===== src/rtl/rtc_counter_if.sv =====
// Signal bundle between the time-set editor (master) and the time-of-day counter (slave).
// Alarm signals exist only when RTC_ALARM_EN is defined.
interface rtc_counter_if;
    logic        HOLD;
    logic        TIME_SET_FLAG;
    logic [17:0] TIME_SETDATA;
    logic [17:0] CLOCK_DATA;
    logic        SEC_TICK;
    logic        DAY_ROLLOVER;
    logic        LOAD_ACK;
`ifdef RTC_ALARM_EN
    logic [17:0] ALARM_DATA;
    logic        ALARM_ARM;
    logic        ALARM_MATCH;

    modport master (
        output HOLD, TIME_SET_FLAG, TIME_SETDATA, ALARM_DATA, ALARM_ARM,
        input  CLOCK_DATA, SEC_TICK, DAY_ROLLOVER, LOAD_ACK, ALARM_MATCH
    );
    modport slave (
        input  HOLD, TIME_SET_FLAG, TIME_SETDATA, ALARM_DATA, ALARM_ARM,
        output CLOCK_DATA, SEC_TICK, DAY_ROLLOVER, LOAD_ACK, ALARM_MATCH
    );
`else
    modport master (
        output HOLD, TIME_SET_FLAG, TIME_SETDATA,
        input  CLOCK_DATA, SEC_TICK, DAY_ROLLOVER, LOAD_ACK
    );
    modport slave (
        input  HOLD, TIME_SET_FLAG, TIME_SETDATA,
        output CLOCK_DATA, SEC_TICK, DAY_ROLLOVER, LOAD_ACK
    );
`endif
endinterface


===== src/rtl/rtc_counter.sv =====
// Purpose: free-running hh:mm:ss counter with prescaler, edge-triggered load; optional alarm (RTC_ALARM_EN).
// Latency: load visible 1 cycle after TIME_SET_FLAG rises; all outputs registered.
// Backpressure: none; HOLD freezes prescaler and time, loads are still accepted.
module rtc_counter #(
    parameter int TICKS_PER_SEC = 1000000,
    parameter int PRESC_W       = 20
) (
    input  logic         CLK,
    input  logic         RESET,
    rtc_counter_if.slave bus
);

    typedef struct packed {
        logic [5:0] hour;
        logic [5:0] min;
        logic [5:0] sec;
    } tod_t;

    localparam logic [PRESC_W-1:0] PRESC_MAX = PRESC_W'(TICKS_PER_SEC - 1);

    tod_t               cur_q;
    tod_t               set_tod;
    tod_t               load_tod;
    tod_t               inc_tod;
    logic [PRESC_W-1:0] presc_q;
    logic               flag_prev_q;
    logic               sec_tick_q;
    logic               day_roll_q;
    logic               load_ack_q;
    logic               load_req;
    logic               tick;
    logic               day_wrap;

    assign load_req = bus.TIME_SET_FLAG & ~flag_prev_q;
    assign tick     = ~bus.HOLD & (presc_q == PRESC_MAX);

    // Each field is sanitised on its own so a single bad field does not wipe the others.
    always_comb begin
        set_tod       = tod_t'(bus.TIME_SETDATA);
        load_tod.hour = (set_tod.hour > 6'd23) ? 6'd0 : set_tod.hour;
        load_tod.min  = (set_tod.min  > 6'd59) ? 6'd0 : set_tod.min;
        load_tod.sec  = (set_tod.sec  > 6'd59) ? 6'd0 : set_tod.sec;
    end

    always_comb begin
        inc_tod  = cur_q;
        day_wrap = 1'b0;
        if (cur_q.sec == 6'd59) begin
            inc_tod.sec = 6'd0;
            if (cur_q.min == 6'd59) begin
                inc_tod.min = 6'd0;
                if (cur_q.hour == 6'd23) begin
                    inc_tod.hour = 6'd0;
                    day_wrap     = 1'b1;
                end else begin
                    inc_tod.hour = cur_q.hour + 6'd1;
                end
            end else begin
                inc_tod.min = cur_q.min + 6'd1;
            end
        end else begin
            inc_tod.sec = cur_q.sec + 6'd1;
        end
    end

    always_ff @(posedge CLK) begin
        if (RESET) begin
            cur_q       <= '0;
            presc_q     <= '0;
            flag_prev_q <= 1'b0;
            sec_tick_q  <= 1'b0;
            day_roll_q  <= 1'b0;
            load_ack_q  <= 1'b0;
        end else begin
            flag_prev_q <= bus.TIME_SET_FLAG;
            sec_tick_q  <= 1'b0;
            day_roll_q  <= 1'b0;
            load_ack_q  <= 1'b0;
            if (load_req) begin
                // A tick landing on the load cycle is dropped; the new second starts fresh.
                cur_q      <= load_tod;
                presc_q    <= '0;
                load_ack_q <= 1'b1;
            end else if (!bus.HOLD) begin
                if (tick) begin
                    presc_q    <= '0;
                    cur_q      <= inc_tod;
                    sec_tick_q <= 1'b1;
                    day_roll_q <= day_wrap;
                end else begin
                    presc_q <= presc_q + PRESC_W'(1);
                end
            end
        end
    end

    assign bus.CLOCK_DATA   = cur_q;
    assign bus.SEC_TICK     = sec_tick_q;
    assign bus.DAY_ROLLOVER = day_roll_q;
    assign bus.LOAD_ACK     = load_ack_q;

`ifdef RTC_ALARM_EN
    logic alarm_match_q;

    // sec_tick_q marks the cycle where CLOCK_DATA holds a freshly ticked value, so loads never match.
    always_ff @(posedge CLK) begin
        if (RESET) begin
            alarm_match_q <= 1'b0;
        end else begin
            alarm_match_q <= sec_tick_q & bus.ALARM_ARM & (cur_q == tod_t'(bus.ALARM_DATA));
        end
    end

    assign bus.ALARM_MATCH = alarm_match_q;
`endif

endmodule

===== src/flat_wrapper.sv =====
// flat-port wrapper written by rule: the top's interface ports become plain ports
module rtc_counter_flat 
#(
    parameter int TICKS_PER_SEC = 1000000,
    parameter int PRESC_W       = 20
)
  (CLK, RESET, bus_HOLD, bus_TIME_SET_FLAG, bus_TIME_SETDATA, bus_CLOCK_DATA, bus_SEC_TICK, bus_DAY_ROLLOVER, bus_LOAD_ACK);
  rtc_counter_if bus_i ();
  input  logic CLK;
  input  logic RESET;
  input wire logic [$bits(bus_i.HOLD)-1:0] bus_HOLD;
  input wire logic [$bits(bus_i.TIME_SET_FLAG)-1:0] bus_TIME_SET_FLAG;
  input wire logic [$bits(bus_i.TIME_SETDATA)-1:0] bus_TIME_SETDATA;
  output wire logic [$bits(bus_i.CLOCK_DATA)-1:0] bus_CLOCK_DATA;
  output wire logic [$bits(bus_i.SEC_TICK)-1:0] bus_SEC_TICK;
  output wire logic [$bits(bus_i.DAY_ROLLOVER)-1:0] bus_DAY_ROLLOVER;
  output wire logic [$bits(bus_i.LOAD_ACK)-1:0] bus_LOAD_ACK;
  assign bus_i.HOLD = bus_HOLD;
  assign bus_i.TIME_SET_FLAG = bus_TIME_SET_FLAG;
  assign bus_i.TIME_SETDATA = bus_TIME_SETDATA;
  assign bus_CLOCK_DATA = bus_i.CLOCK_DATA;
  assign bus_SEC_TICK = bus_i.SEC_TICK;
  assign bus_DAY_ROLLOVER = bus_i.DAY_ROLLOVER;
  assign bus_LOAD_ACK = bus_i.LOAD_ACK;
  rtc_counter #(.TICKS_PER_SEC(TICKS_PER_SEC), .PRESC_W(PRESC_W)) u_core (.CLK(CLK), .RESET(RESET), .bus(bus_i));
endmodule

===== config.mk =====
export PLATFORM = ihp-sg13g2
export DESIGN_NAME = rtc_counter_flat
export DESIGN_NICKNAME = d
export VERILOG_FILES = /design/src/rtl/rtc_counter_if.sv /design/src/rtl/rtc_counter.sv /design/src/flat_wrapper.sv
export SDC_FILE = /design/constraint.sdc
export NUM_CORES = 1
export LEC_CHECK = 0
export BUFFER_PORTS_ARGS = -buffer_cell sg13g2_buf_2
export CAP_MARGIN = 20
export CORE_UTILIZATION = 52
export DETAILED_ROUTE_END_ITERATION = 8
export GPL_TIMING_DRIVEN = 1
export PLACE_DENSITY = 0.79
export SETUP_SLACK_MARGIN = 0.3
export SLEW_MARGIN = 20
export SYNTH_ARGS = -nofsm -noshare
export SYNTH_HDL_FRONTEND = slang
export SYNTH_SLANG_ARGS = --single-unit

===== constraint.sdc =====
create_clock -name CLK -period 1.4 [get_ports CLK]
set_input_delay 0.28 -clock CLK [delete_from_list [all_inputs] [get_ports CLK]]
set_output_delay 0.28 -clock CLK [all_outputs]
set_load 0.01 [all_outputs]

==> metrics.md, run 1 <==
| Metric | Value |
|---|---|
| Pre-antenna DRT Iters | `4` |
| Residual DRC count | `0` |
| Count of final setup violators | `0` |
| DRT antenna net count | `0` |
| Pwr Density | `396 nW/um2` |
| Slew Viols, Final | `0` |
| Critical Path End Type | `flip-flop` |
| Vert. Die Dim | `128 um` |
| Largest cells by area after synthesis | `dfrbpq_1, nor2_1, nand3_1, o21ai_1, xor2_1` |
| Hold path depth | `2` |
| Avg Synthesized Cell Area | `15.4 um2` |
| Gate Count Post-Synth | `295` |
| Number of global-route vias before repair | `2512` |
| Synthesized area | `4540 um2` |
| Metal4 Use GR | `0.144%` |
| Area Growth Syn to Fin | `34.7%` |
| Placed insts | `407` |
| Clock Latency Late Sink | `0.24 ns` |
| Outcome | `finished, final reports clean` |
| Ports | `43` |
| Clk pin slew, worst setup/hold paths | `0.05 ns` |
| Skew final | `0.00802 ns` |
| RSZ-0062 raised after global routing | `true` |
| Grt peak-use layer | `Metal2` |
| # port buffers | `42` |
| Worst Path Required | `1.52 ns` |
| Synth Warn # | `1` |
| Root buffer cell | `buf_4` |
| Starting Density | `53.7%` |
| # diodes | `0` |
| Core area | `8450 um2` |
| Maximum clock path buffer count | `2` |
| Max-fanout violation count | `0` |
| Pleak | `177 nW` |
| Worst path slowest cell | `or4_1` |
| Fmax | `723 MHz` |
| Tapcell Cnt | `0` |
| Synth top area share | `45.3%` |
| Via count | `2692` |
| Num CTS Buffers | `9` |
| Worst setup SP type | `flip-flop` |
| Final Hold Viols | `0` |
| Wire per inst | `21.9 um` |
| Vias per cell | `5.80` |
| Fin cells | `464` |
| CP cell instances | `or4_1 -> or4_1 -> nor4_2 -> buf_2 -> buf_1 -> nand2_2 -> a21o_1` |
| CTS Sinks | `42` |
| Grt Metal3 use | `11.3%` |
| Fill cells | `408` |
| Die width | `128 um` |
| Top cells by count, synth | `dfrbpq_1, nor2_1, nand3_1, nand2_1, o21ai_1` |
| Share of cells above drive strength 1 | `22.6%` |
| First-pass GRT wire length | `15300 um` |
| Largest net degree at the start of global routing | `9` |
| Final Critical Period | `1.38 ns` |
| Max stage delay on crit path | `0.22 ns` |
| Final WL | `10100 um` |
| Total global-route track usage | `8.21%` |
| Row Count | `24` |
| Synth cell types | `31` |
| Initial DRC count | `160` |
| Max H-tree Level | `3` |
| Register area share after synthesis | `45.3%` |
| Final HPWL from detailed placement | `6980 um` |
| TritonCTS clock tree | `done` |
| Worst Tran Pin Value | `0.212 ns` |
| Cell mode on critical path | `or4_1` |
| Primary FF master, synth | `dfrbpq_1` |
| Critical path class | `flip-flop to flip-flop` |
| Slew HR | `91.5%` |
| Initial antenna violation count | `0` |
| CTS Hold Bufs | `0` |
| Metal2 Usage GRT | `22.8%` |
| CP arrival | `1.50 ns` |
| GPL Wtd Cong | `0.436` |
| #FFs+latches synth | `42` |
| GRT Residual Overflow | `0` |
| Peak VDD IR | `4.12 mV` |
| # nets final | `481` |
| Yosys top cell by area | `dfrbpq_1` |
| Critical Path Fanout Max | `3` |
| Hold Crit Class | `input pin to flip-flop` |
| Period utilization | `98.8%` |
| Cells on worst reg2reg path | `7` |
| Max-cap violations | `0` |
| Sum Neg Setup Slack | `0 ns` |
| Most frequent cell after synthesis | `dfrbpq_1` |
| End-of-flow core utilization | `72.4%` |
| Area of the die | `16500 um2` |
cell families after synthesis:
kind of cell    share of synthesized area, %
xor+xnor                                5.44
simple gates                            31.3
mux                                     1.20
compound gates                          13.6
buf+inv                                 2.96
flops                                   45.3
other cells                            0.160
cells in the final DEF (no fill, tap or decap), drive strengths merged, types with 7 or more instances in the layout:
master  instances
a221oi         11
a21o            7
o21ai          22
nand2b          7
nor3            7
inv            17
buf           132
dfrbpq         42
nor2           35
a21oi          15
nand4          17
tiehi          42
and2            9
nand3          26
xor2           13
nand2          23
layout make-up:
type	instances	area, um2	area share (%)
multi-input cells	231	2450	40.1
flip-flops and latches	42	2070	33.9
repair buffers	122	1050	17.2
tie cells	42	305	4.99
clock buffers	10	138	2.26
inverters	11	59.9	0.979
clock inverters	6	32.7	0.534
report_power, final:
group | internal [mW] | switching [mW]
clock | 0.257 | 0.290
sequential | 1.66 | 0.0142
combinational | 0.0824 | 0.118
total | 2.00 | 0.422
repair_timing:
action / 4_1_cts / 5_1_grt
setup buffers: 21 / 20
endpoints found under the setup margin: 32 / 36
pin swaps: 24 / 22
gates resized for setup: 19 / 23
state kept, by name, indices dropped and copies added, names as in the netlist:
| register | count |
|---|---|
| u_core.bus.LOAD_ACK | 1 |
| u_core.bus.DAY_ROLLOVER | 1 |
| u_core.presc_q | 20 |
| u_core.bus.SEC_TICK | 1 |
| u_core.bus.CLOCK_DATA | 18 |
| u_core.flag_prev_q | 1 |
critical path, delay by kind of cell, from the launching register on:
family,cells,cell delay (ns)
AO/OA/AOI/OAI,1,0.13
buffers and inverters,2,0.23
flip-flops,1,0.19
AND/OR/NAND/NOR,4,0.71
per-stage QoR:
step	hold WS (ns)	setup WS, ns	area (um2)	power (mW)
finish	0.183	0.0161	6110	2.42
global route	0.182	-0.0562	6110	2.50
CTS	0.180	0.0885	5860	2.42
detailed placement	0.307	-0.0197	5460	1.88
global placement	0.299	0.00454	5460	1.88
floorplan	0.287	0.0555	4840	1.79
per-layer routing:
layer | share of wire [%] | routed length, um
Metal2 | 55 | 5620
Metal3 | 39 | 3930
Metal4 | 5.8 | 593
Metal5 | 0 | 0
final timing paths:
check / slack (ns) / endpoint / start
hold / removal: 0.18 / u_core.bus.CLOCK_DATA[8]$_SDFFE_PP0P_ / RESET
setup reg to reg: 0.02 / u_core.bus.CLOCK_DATA[16]$_SDFFE_PP0P_ / u_core.presc_q[6]$_SDFFE_PP0N_
hold reg to reg: 0.33 / u_core.presc_q[18]$_SDFFE_PP0N_ / u_core.presc_q[18]$_SDFFE_PP0N_
setup / recovery: 0.02 / u_core.bus.CLOCK_DATA[16]$_SDFFE_PP0P_ / u_core.presc_q[6]$_SDFFE_PP0N_
No activity file was read; power rests on OpenSTA's default activity.
==> inputs of run 2 (changes only) <==
--- a/config.mk
+++ b/config.mk
@@ -5,12 +5,12 @@
 export SDC_FILE = /design/constraint.sdc
 export NUM_CORES = 1
 export LEC_CHECK = 0
-export BUFFER_PORTS_ARGS = -buffer_cell sg13g2_buf_2
 export CAP_MARGIN = 20
-export CORE_UTILIZATION = 52
+export CORE_UTILIZATION = 56
 export DETAILED_ROUTE_END_ITERATION = 8
+export DONT_BUFFER_PORTS = 1
 export GPL_TIMING_DRIVEN = 1
-export PLACE_DENSITY = 0.79
+export PLACE_DENSITY = 0.78
 export SETUP_SLACK_MARGIN = 0.3
 export SLEW_MARGIN = 20
 export SYNTH_ARGS = -nofsm -noshare
==> run 2 against run 1 <==
Net effect: final cell count down 10%; register-to-register slack better by 0.04 ns; first-iteration DRC count up 15%; global-route usage up 0.097 points; sequential share of layout area up 2.6 points; flip-flop and latch count unchanged; clock skew up 0.0012 ns; hold slack worse by 0.081 ns; critical endpoint is now u_core.presc_q[12]$_SDFFE_PP0N_; largest cell class unchanged; largest power group unchanged; highest routed layer is now Metal5.
==> metrics.md, run 2 (same netlist as run 1, synthesis figures left out) <==
| Metric | Value |
|---|---|
| Worst setup SP type | `flip-flop` |
| Slew Viols, Final | `0` |
| Largest register FFs | `20` |
| Pre-CTS setup slack | `0.0570 ns` |
| Max-cap violations | `0` |
| Pre-antenna DRT Iters | `4` |
| Worst Path Required | `1.51 ns` |
| GRT Residual Overflow | `0` |
| Critical path class | `flip-flop to flip-flop` |
| Starting Density | `58.2%` |
| Row Count | `23` |
| Vert. Die Dim | `125 um` |
| CTS Hold Bufs | `0` |
| GPL Wtd Cong | `0.436` |
| Worst Tran Pin Value | `0.250 ns` |
| # nets final | `434` |
| Fin cells | `417` |
| Post-DP Area | `5080 um2` |
| # port buffers | `0` |
| Die width | `125 um` |
| CP arrival | `1.46 ns` |
| CTS Sinks | `42` |
| Slew HR | `90.0%` |
| First-pass GRT wire length | `14700 um` |
| Root buffer cell | `buf_4` |
| Largest net degree at the start of global routing | `22` |
| Ports | `43` |
| Share of cells above drive strength 1 | `13.9%` |
| DRT antenna net count | `0` |
| Hold_ws | `0.102 ns` |
| Skew final | `0.00922 ns` |
| Initial antenna violation count | `0` |
| Largest register by flop count | `u_core.presc_q` |
| Max H-tree Level | `3` |
| RSZ-0062 raised after global routing | `true` |
| Period utilization | `96.3%` |
| Critical Path Fanout Max | `4` |
| Final Critical Period | `1.35 ns` |
| Commonest cells after routing, fill and taps aside | `buf_1, tiehi, dfrbpq_1` |
| Clk pin slew, worst setup/hold paths | `0.05 ns` |
| Tapcell Cnt | `0` |
| Pwr Density | `417 nW/um2` |
| TritonCTS clock tree | `done` |
| Final WL | `9330 um` |
| Pleak | `159 nW` |
| Metal3 routed WL | `3610 um` |
| Area of the die | `15600 um2` |
| Setup WS post-layout | `0.0517 ns` |
| Residual DRC count | `0` |
| Wl on Metal2 | `5140 um` |
| Initial DRC count | `184` |
| Max-fanout violation count | `0` |
| # diodes | `0` |
| Fmax | `742 MHz` |
| Sum Neg Setup Slack | `0 ns` |
| Core area | `7800 um2` |
| Outcome | `finished, final reports clean` |
| Hold Crit Class | `input pin to flip-flop` |
| Metal4 WL | `562 um` |
| Wire per inst | `22.4 um` |
| Final HPWL from detailed placement | `6790 um` |
| DR top layer | `Metal5` |
| Critical Path End Type | `flip-flop` |
| Finished Cell Area | `5670 um2` |
| Fill cells | `371` |
| End-of-flow core utilization | `72.7%` |
| Maximum clock path buffer count | `2` |
| Number of global-route vias before repair | `2364` |
| Final Hold Viols | `0` |
| Pwr Total | `2.37 mW` |
| Total global-route track usage | `8.31%` |
| Vias per cell | `6.04` |
| Area Growth Syn to Fin | `24.9%` |
| Peak VDD IR | `5.05 mV` |
| Num CTS Buffers | `9` |
| Via count | `2517` |
| Clock Latency Late Sink | `0.23 ns` |
| Placed insts | `366` |
| Count of final setup violators | `0` |
| Most common library cell in the layout ignoring fill and taps | `buf_1` |
==> run 2: changes by cell type in the layout (fill, tap and decap cells not counted), moves of 3 or more <==
| cell | delta |
|---|---|
| buf_1 | -9 |
| buf_2 | -38 |
| nand2_1 | +3 |
| nand2_2 | -3 |
==> run 2: worst paths after layout <==
| kind | depth (start not counted) | from | end | slack [ns] |
|---|---|---|---|---|
| max | 9 | u_core.presc_q[2]$_SDFFE_PP0N_ | u_core.presc_q[12]$_SDFFE_PP0N_ | 0.05 |
| min | 1 | RESET | u_core.bus.CLOCK_DATA[14]$_SDFFE_PP0P_ | 0.10 |
| max reg2reg | 9 | u_core.presc_q[2]$_SDFFE_PP0N_ | u_core.presc_q[12]$_SDFFE_PP0N_ | 0.05 |
| min reg2reg | 2 | u_core.presc_q[0]$_SDFFE_PP0N_ | u_core.presc_q[0]$_SDFFE_PP0N_ | 0.32 |
==> run 2: timing repair <==
action,CTS,global route
resized for setup,22,17
gates cloned,0,0
setup buffers,24,11
setup endpoints to repair,32,34
pin swaps,20,27
==> run 2: worst max-delay path, stage by stage, from the launching register on <==
cell,delay [ns]
dfrbpq_2,0.19
nand4_1,0.17
buf_2,0.13
buf_4,0.08
nor4_2,0.15
buf_1,0.12
buf_2,0.09
nand4_1,0.12
xor2_1,0.13
nor2_1,0.06
==> run 2: layout make-up <==
| class | instances | area (um2) | share of cell area, % |
|---|---|---|---|
| flip-flops and latches | 42 | 2070 | 36.5 |
| multi-input cells | 231 | 2410 | 42.5 |
| repair buffers | 75 | 653 | 11.5 |
| clock buffers | 10 | 138 | 2.43 |
| inverters | 11 | 59.9 | 1.06 |
| clock inverters | 6 | 32.7 | 0.576 |
| tie cells | 42 | 305 | 5.38 |
==> run 2: layer usage <==
metal   vias up  global-route usage (%)
Metal1     1296                       -
Metal5        -                       0
Metal3      100                    11.4
Metal2     1117                    23.4
Metal4        4                       0
==> run 2: report_power, final <==
part	total, mW	switching (mW)	internal, mW
combinational	0.152	0.0979	0.0542
sequential	1.67	0.0135	1.66
clock	0.545	0.287	0.257
==> inputs of run 3 (changes only) <==
--- a/config.mk
+++ b/config.mk
@@ -5,6 +5,7 @@
 export SDC_FILE = /design/constraint.sdc
 export NUM_CORES = 1
 export LEC_CHECK = 0
+export ABC_AREA = 1
 export CAP_MARGIN = 20
 export CORE_UTILIZATION = 56
 export DETAILED_ROUTE_END_ITERATION = 8
==> run 3 against run 2 <==
Net effect: count of clock-buffer cells in the layout down 1; clock power down 4.4%; worst setup slack better by 0.15 ns; maximum frequency up 13%; critical path depth up 2; wire length down 14%; combinational power up 18%; non-clock buffer count down 18; synthesized cell count up 4.4%; highest routed layer is now Metal4.
==> metrics.md, run 3 <==
| Metric | Value |
|---|---|
| Outcome | `finished, final reports clean` |
| #FFs+latches synth | `42` |
| DRT antenna net count | `0` |
| Final WL | `8070 um` |
| R2r endpoint | `u_core.bus.DAY_ROLLOVER$_SDFF_PP0_` |
| Die width | `123 um` |
| Setup WS post-layout | `0.206 ns` |
| Residual DRC count | `0` |
| Pwr Density | `438 nW/um2` |
| Pwr Total | `2.39 mW` |
| Number of global-route vias before repair | `2105` |
| Max-cap violations | `0` |
| Cells on worst reg2reg path | `11` |
| Period utilization | `85.3%` |
| Crit-path leading delay family | `buffers and inverters` |
| Critical path class | `flip-flop to flip-flop` |
| Tapcell Cnt | `0` |
| Crit path from | `u_core.presc_q[19]$_SDFFE_PP0N_` |
| Final Critical Period | `1.19 ns` |
| Area of the die | `15100 um2` |
| CP arrival | `1.29 ns` |
| Clock Latency Late Sink | `0.23 ns` |
| Synthesized area | `4310 um2` |
| Final Hold Viols | `0` |
| Peak VDD IR | `3.03 mV` |
| Total global-route track usage | `7.17%` |
| Starting Density | `59.3%` |
| Num CTS Buffers | `9` |
| Final HPWL from detailed placement | `5720 um` |
| Root buffer cell | `buf_4` |
| Critical Path Fanout Max | `3` |
| Synth Warn # | `1` |
| Largest net degree at the start of global routing | `9` |
| Post-DP Area | `4650 um2` |
| GPL Wtd Cong | `0.498` |
| Worst Path Required | `1.50 ns` |
| Row Count | `22` |
| Critical Path End Type | `flip-flop` |
| Skew final | `0.00504 ns` |
| Most common library cell in the layout ignoring fill and taps | `buf_1` |
| Vias per cell | `5.33` |
| Pleak | `138 nW` |
| Gate Count Post-Synth | `308` |
| Area Growth Syn to Fin | `26.6%` |
| Worst path slowest cell | `dfrbpq_1` |
| Hold_ws | `0.106 ns` |
| Finished Cell Area | `5460 um2` |
| Top cells by count, synth | `nor2_1, nand2_1, dfrbpq_1, inv_1, nor3_1` |
| Slew Viols, Final | `0` |
| Max H-tree Level | `3` |
| Commonest cells after routing, fill and taps aside | `buf_1, tiehi, nor2_1` |
| First-pass GRT wire length | `12500 um` |
| Hold Crit Class | `input pin to flip-flop` |
| Share of cells above drive strength 1 | `24.4%` |
| Yosys top cell by area | `dfrbpq_1` |
| Worst Tran Pin Value | `0.228 ns` |
| Pre-CTS setup slack | `0.0579 ns` |
| Slew HR | `90.9%` |
| Primary FF master, synth | `dfrbpq_1` |
| # port buffers | `0` |
| Most frequent cell after synthesis | `nor2_1` |
| Wire per inst | `19.5 um` |
| Clk pin slew, worst setup/hold paths | `0.04 ns` |
| Fmax | `838 MHz` |
| Initial antenna violation count | `0` |
| Largest register by flop count | `u_core.presc_q` |
| # diodes | `0` |
| Initial DRC count | `143` |
| CTS Sinks | `42` |
| Max-fanout violation count | `0` |
| Worst R2R Setup Slack | `0.21 ns` |
| Buf/Inv on CP | `7` |
| Pre-antenna DRT Iters | `4` |
| GRT Residual Overflow | `0` |
| Synth top area share | `47.7%` |
| Register area share after synthesis | `47.7%` |
| Maximum clock path buffer count | `2` |
| Cell mode on critical path | `buf_1` |
| Count of final setup violators | `0` |
| Sum Neg Setup Slack | `0 ns` |
| Ports | `43` |
| Worst Setup EP | `u_core.bus.DAY_ROLLOVER$_SDFF_PP0_` |
| WP depth | `11` |
| Avg Synthesized Cell Area | `14.0 um2` |
| Max stage delay on crit path | `0.21 ns` |
| Vert. Die Dim | `123 um` |
| Worst setup SP type | `flip-flop` |
| # nets final | `432` |
| Core area | `7260 um2` |
| Synth cell types | `27` |
| TritonCTS clock tree | `done` |
| CTS Hold Bufs | `0` |
| R2r startpoint | `u_core.presc_q[19]$_SDFFE_PP0N_` |
| Largest register FFs | `20` |
| RSZ-0062 raised after global routing | `true` |
| CP cell instances | `nand3_1 -> nor2_2 -> nand3_1 -> buf_4 -> buf_1 -> buf_1 -> buf_1 -> buf_1 -> buf_1 -> buf_2 -> nor2_2` |
| Largest cells by area after synthesis | `dfrbpq_1, nor2_1, nand2_1, nor3_1, inv_1` |
| Via count | `2208` |
-- run 3: metal layers --
metal	global-route usage [%]	routed length (um)	up-vias	share of wire (%)
Metal5	0	0	-	0
Metal4	0	273	0	3.4
Metal3	9.95	3120	54	39
Metal2	20.1	4670	955	58
Metal1	-	-	1199	-
-- run 3: stage by stage --
stage / instances / utilization, %
floorplan: 349 / -
global placement: 358 / 64.0
detailed placement: 358 / 64.0
CTS: 400 / 70.6
global route: 414 / 75.1
finish: 414 / 75.1
-- run 3: logic make-up after synthesis --
family          share of synthesized area, %
xor+xnor                                3.37
flops                                   47.7
simple gates                            33.9
buf+inv                                 5.89
other cells                            0.168
compound gates                          8.95
-- run 3: repair_timing --
action,CTS,global route
pin swaps,13,27
gates resized for setup,36,56
setup buffers,27,14
endpoints found under the setup margin,30,32
-- run 3: where the power goes --
part / internal [mW] / switching, mW
Sequential: 1.67 / 0.0229
Combinational: 0.0719 / 0.107
Clock: 0.249 / 0.272
Total: 1.99 / 0.402
-- run 3: area by class of cell --
type	instances	area [um2]
multi-input combinational	226	2160
clock buffer	9	131
inverter	32	194
clock inverter	6	32.7
timing repair buffer	57	533
fill	342	1810
tie	42	305
sequential	42	2100
-- run 3: how the worst min path moves through the flow --
| stage | start | endpoint | slack, ns | depth (start not counted) |
|---|---|---|---|---|
| global placement | u_core.presc_q[18]$_SDFFE_PP0N_ | u_core.presc_q[18]$_SDFFE_PP0N_ | 0.30 | 2 |
| detailed placement | u_core.presc_q[7]$_SDFFE_PP0N_ | u_core.presc_q[7]$_SDFFE_PP0N_ | 0.30 | 2 |
| floorplan | u_core.presc_q[7]$_SDFFE_PP0N_ | u_core.presc_q[7]$_SDFFE_PP0N_ | 0.28 | 2 |
| finish | RESET | u_core.flag_prev_q$_SDFF_PP0_ | 0.11 | 1 |
| global route | RESET | u_core.flag_prev_q$_SDFF_PP0_ | 0.08 | 1 |
| CTS | RESET | u_core.flag_prev_q$_SDFF_PP0_ | 0.10 | 1 |
-- run 3: worst reg2reg max path: stages, from the launching register on --
cell and delay (ns):
dfrbpq_1 0.21, nand3_1 0.11, nor2_2 0.08, nand3_1 0.10, buf_4 0.10, buf_1 0.06
buf_1 0.07, buf_1 0.07, buf_1 0.06, buf_1 0.06, buf_2 0.08, nor2_2 0.06
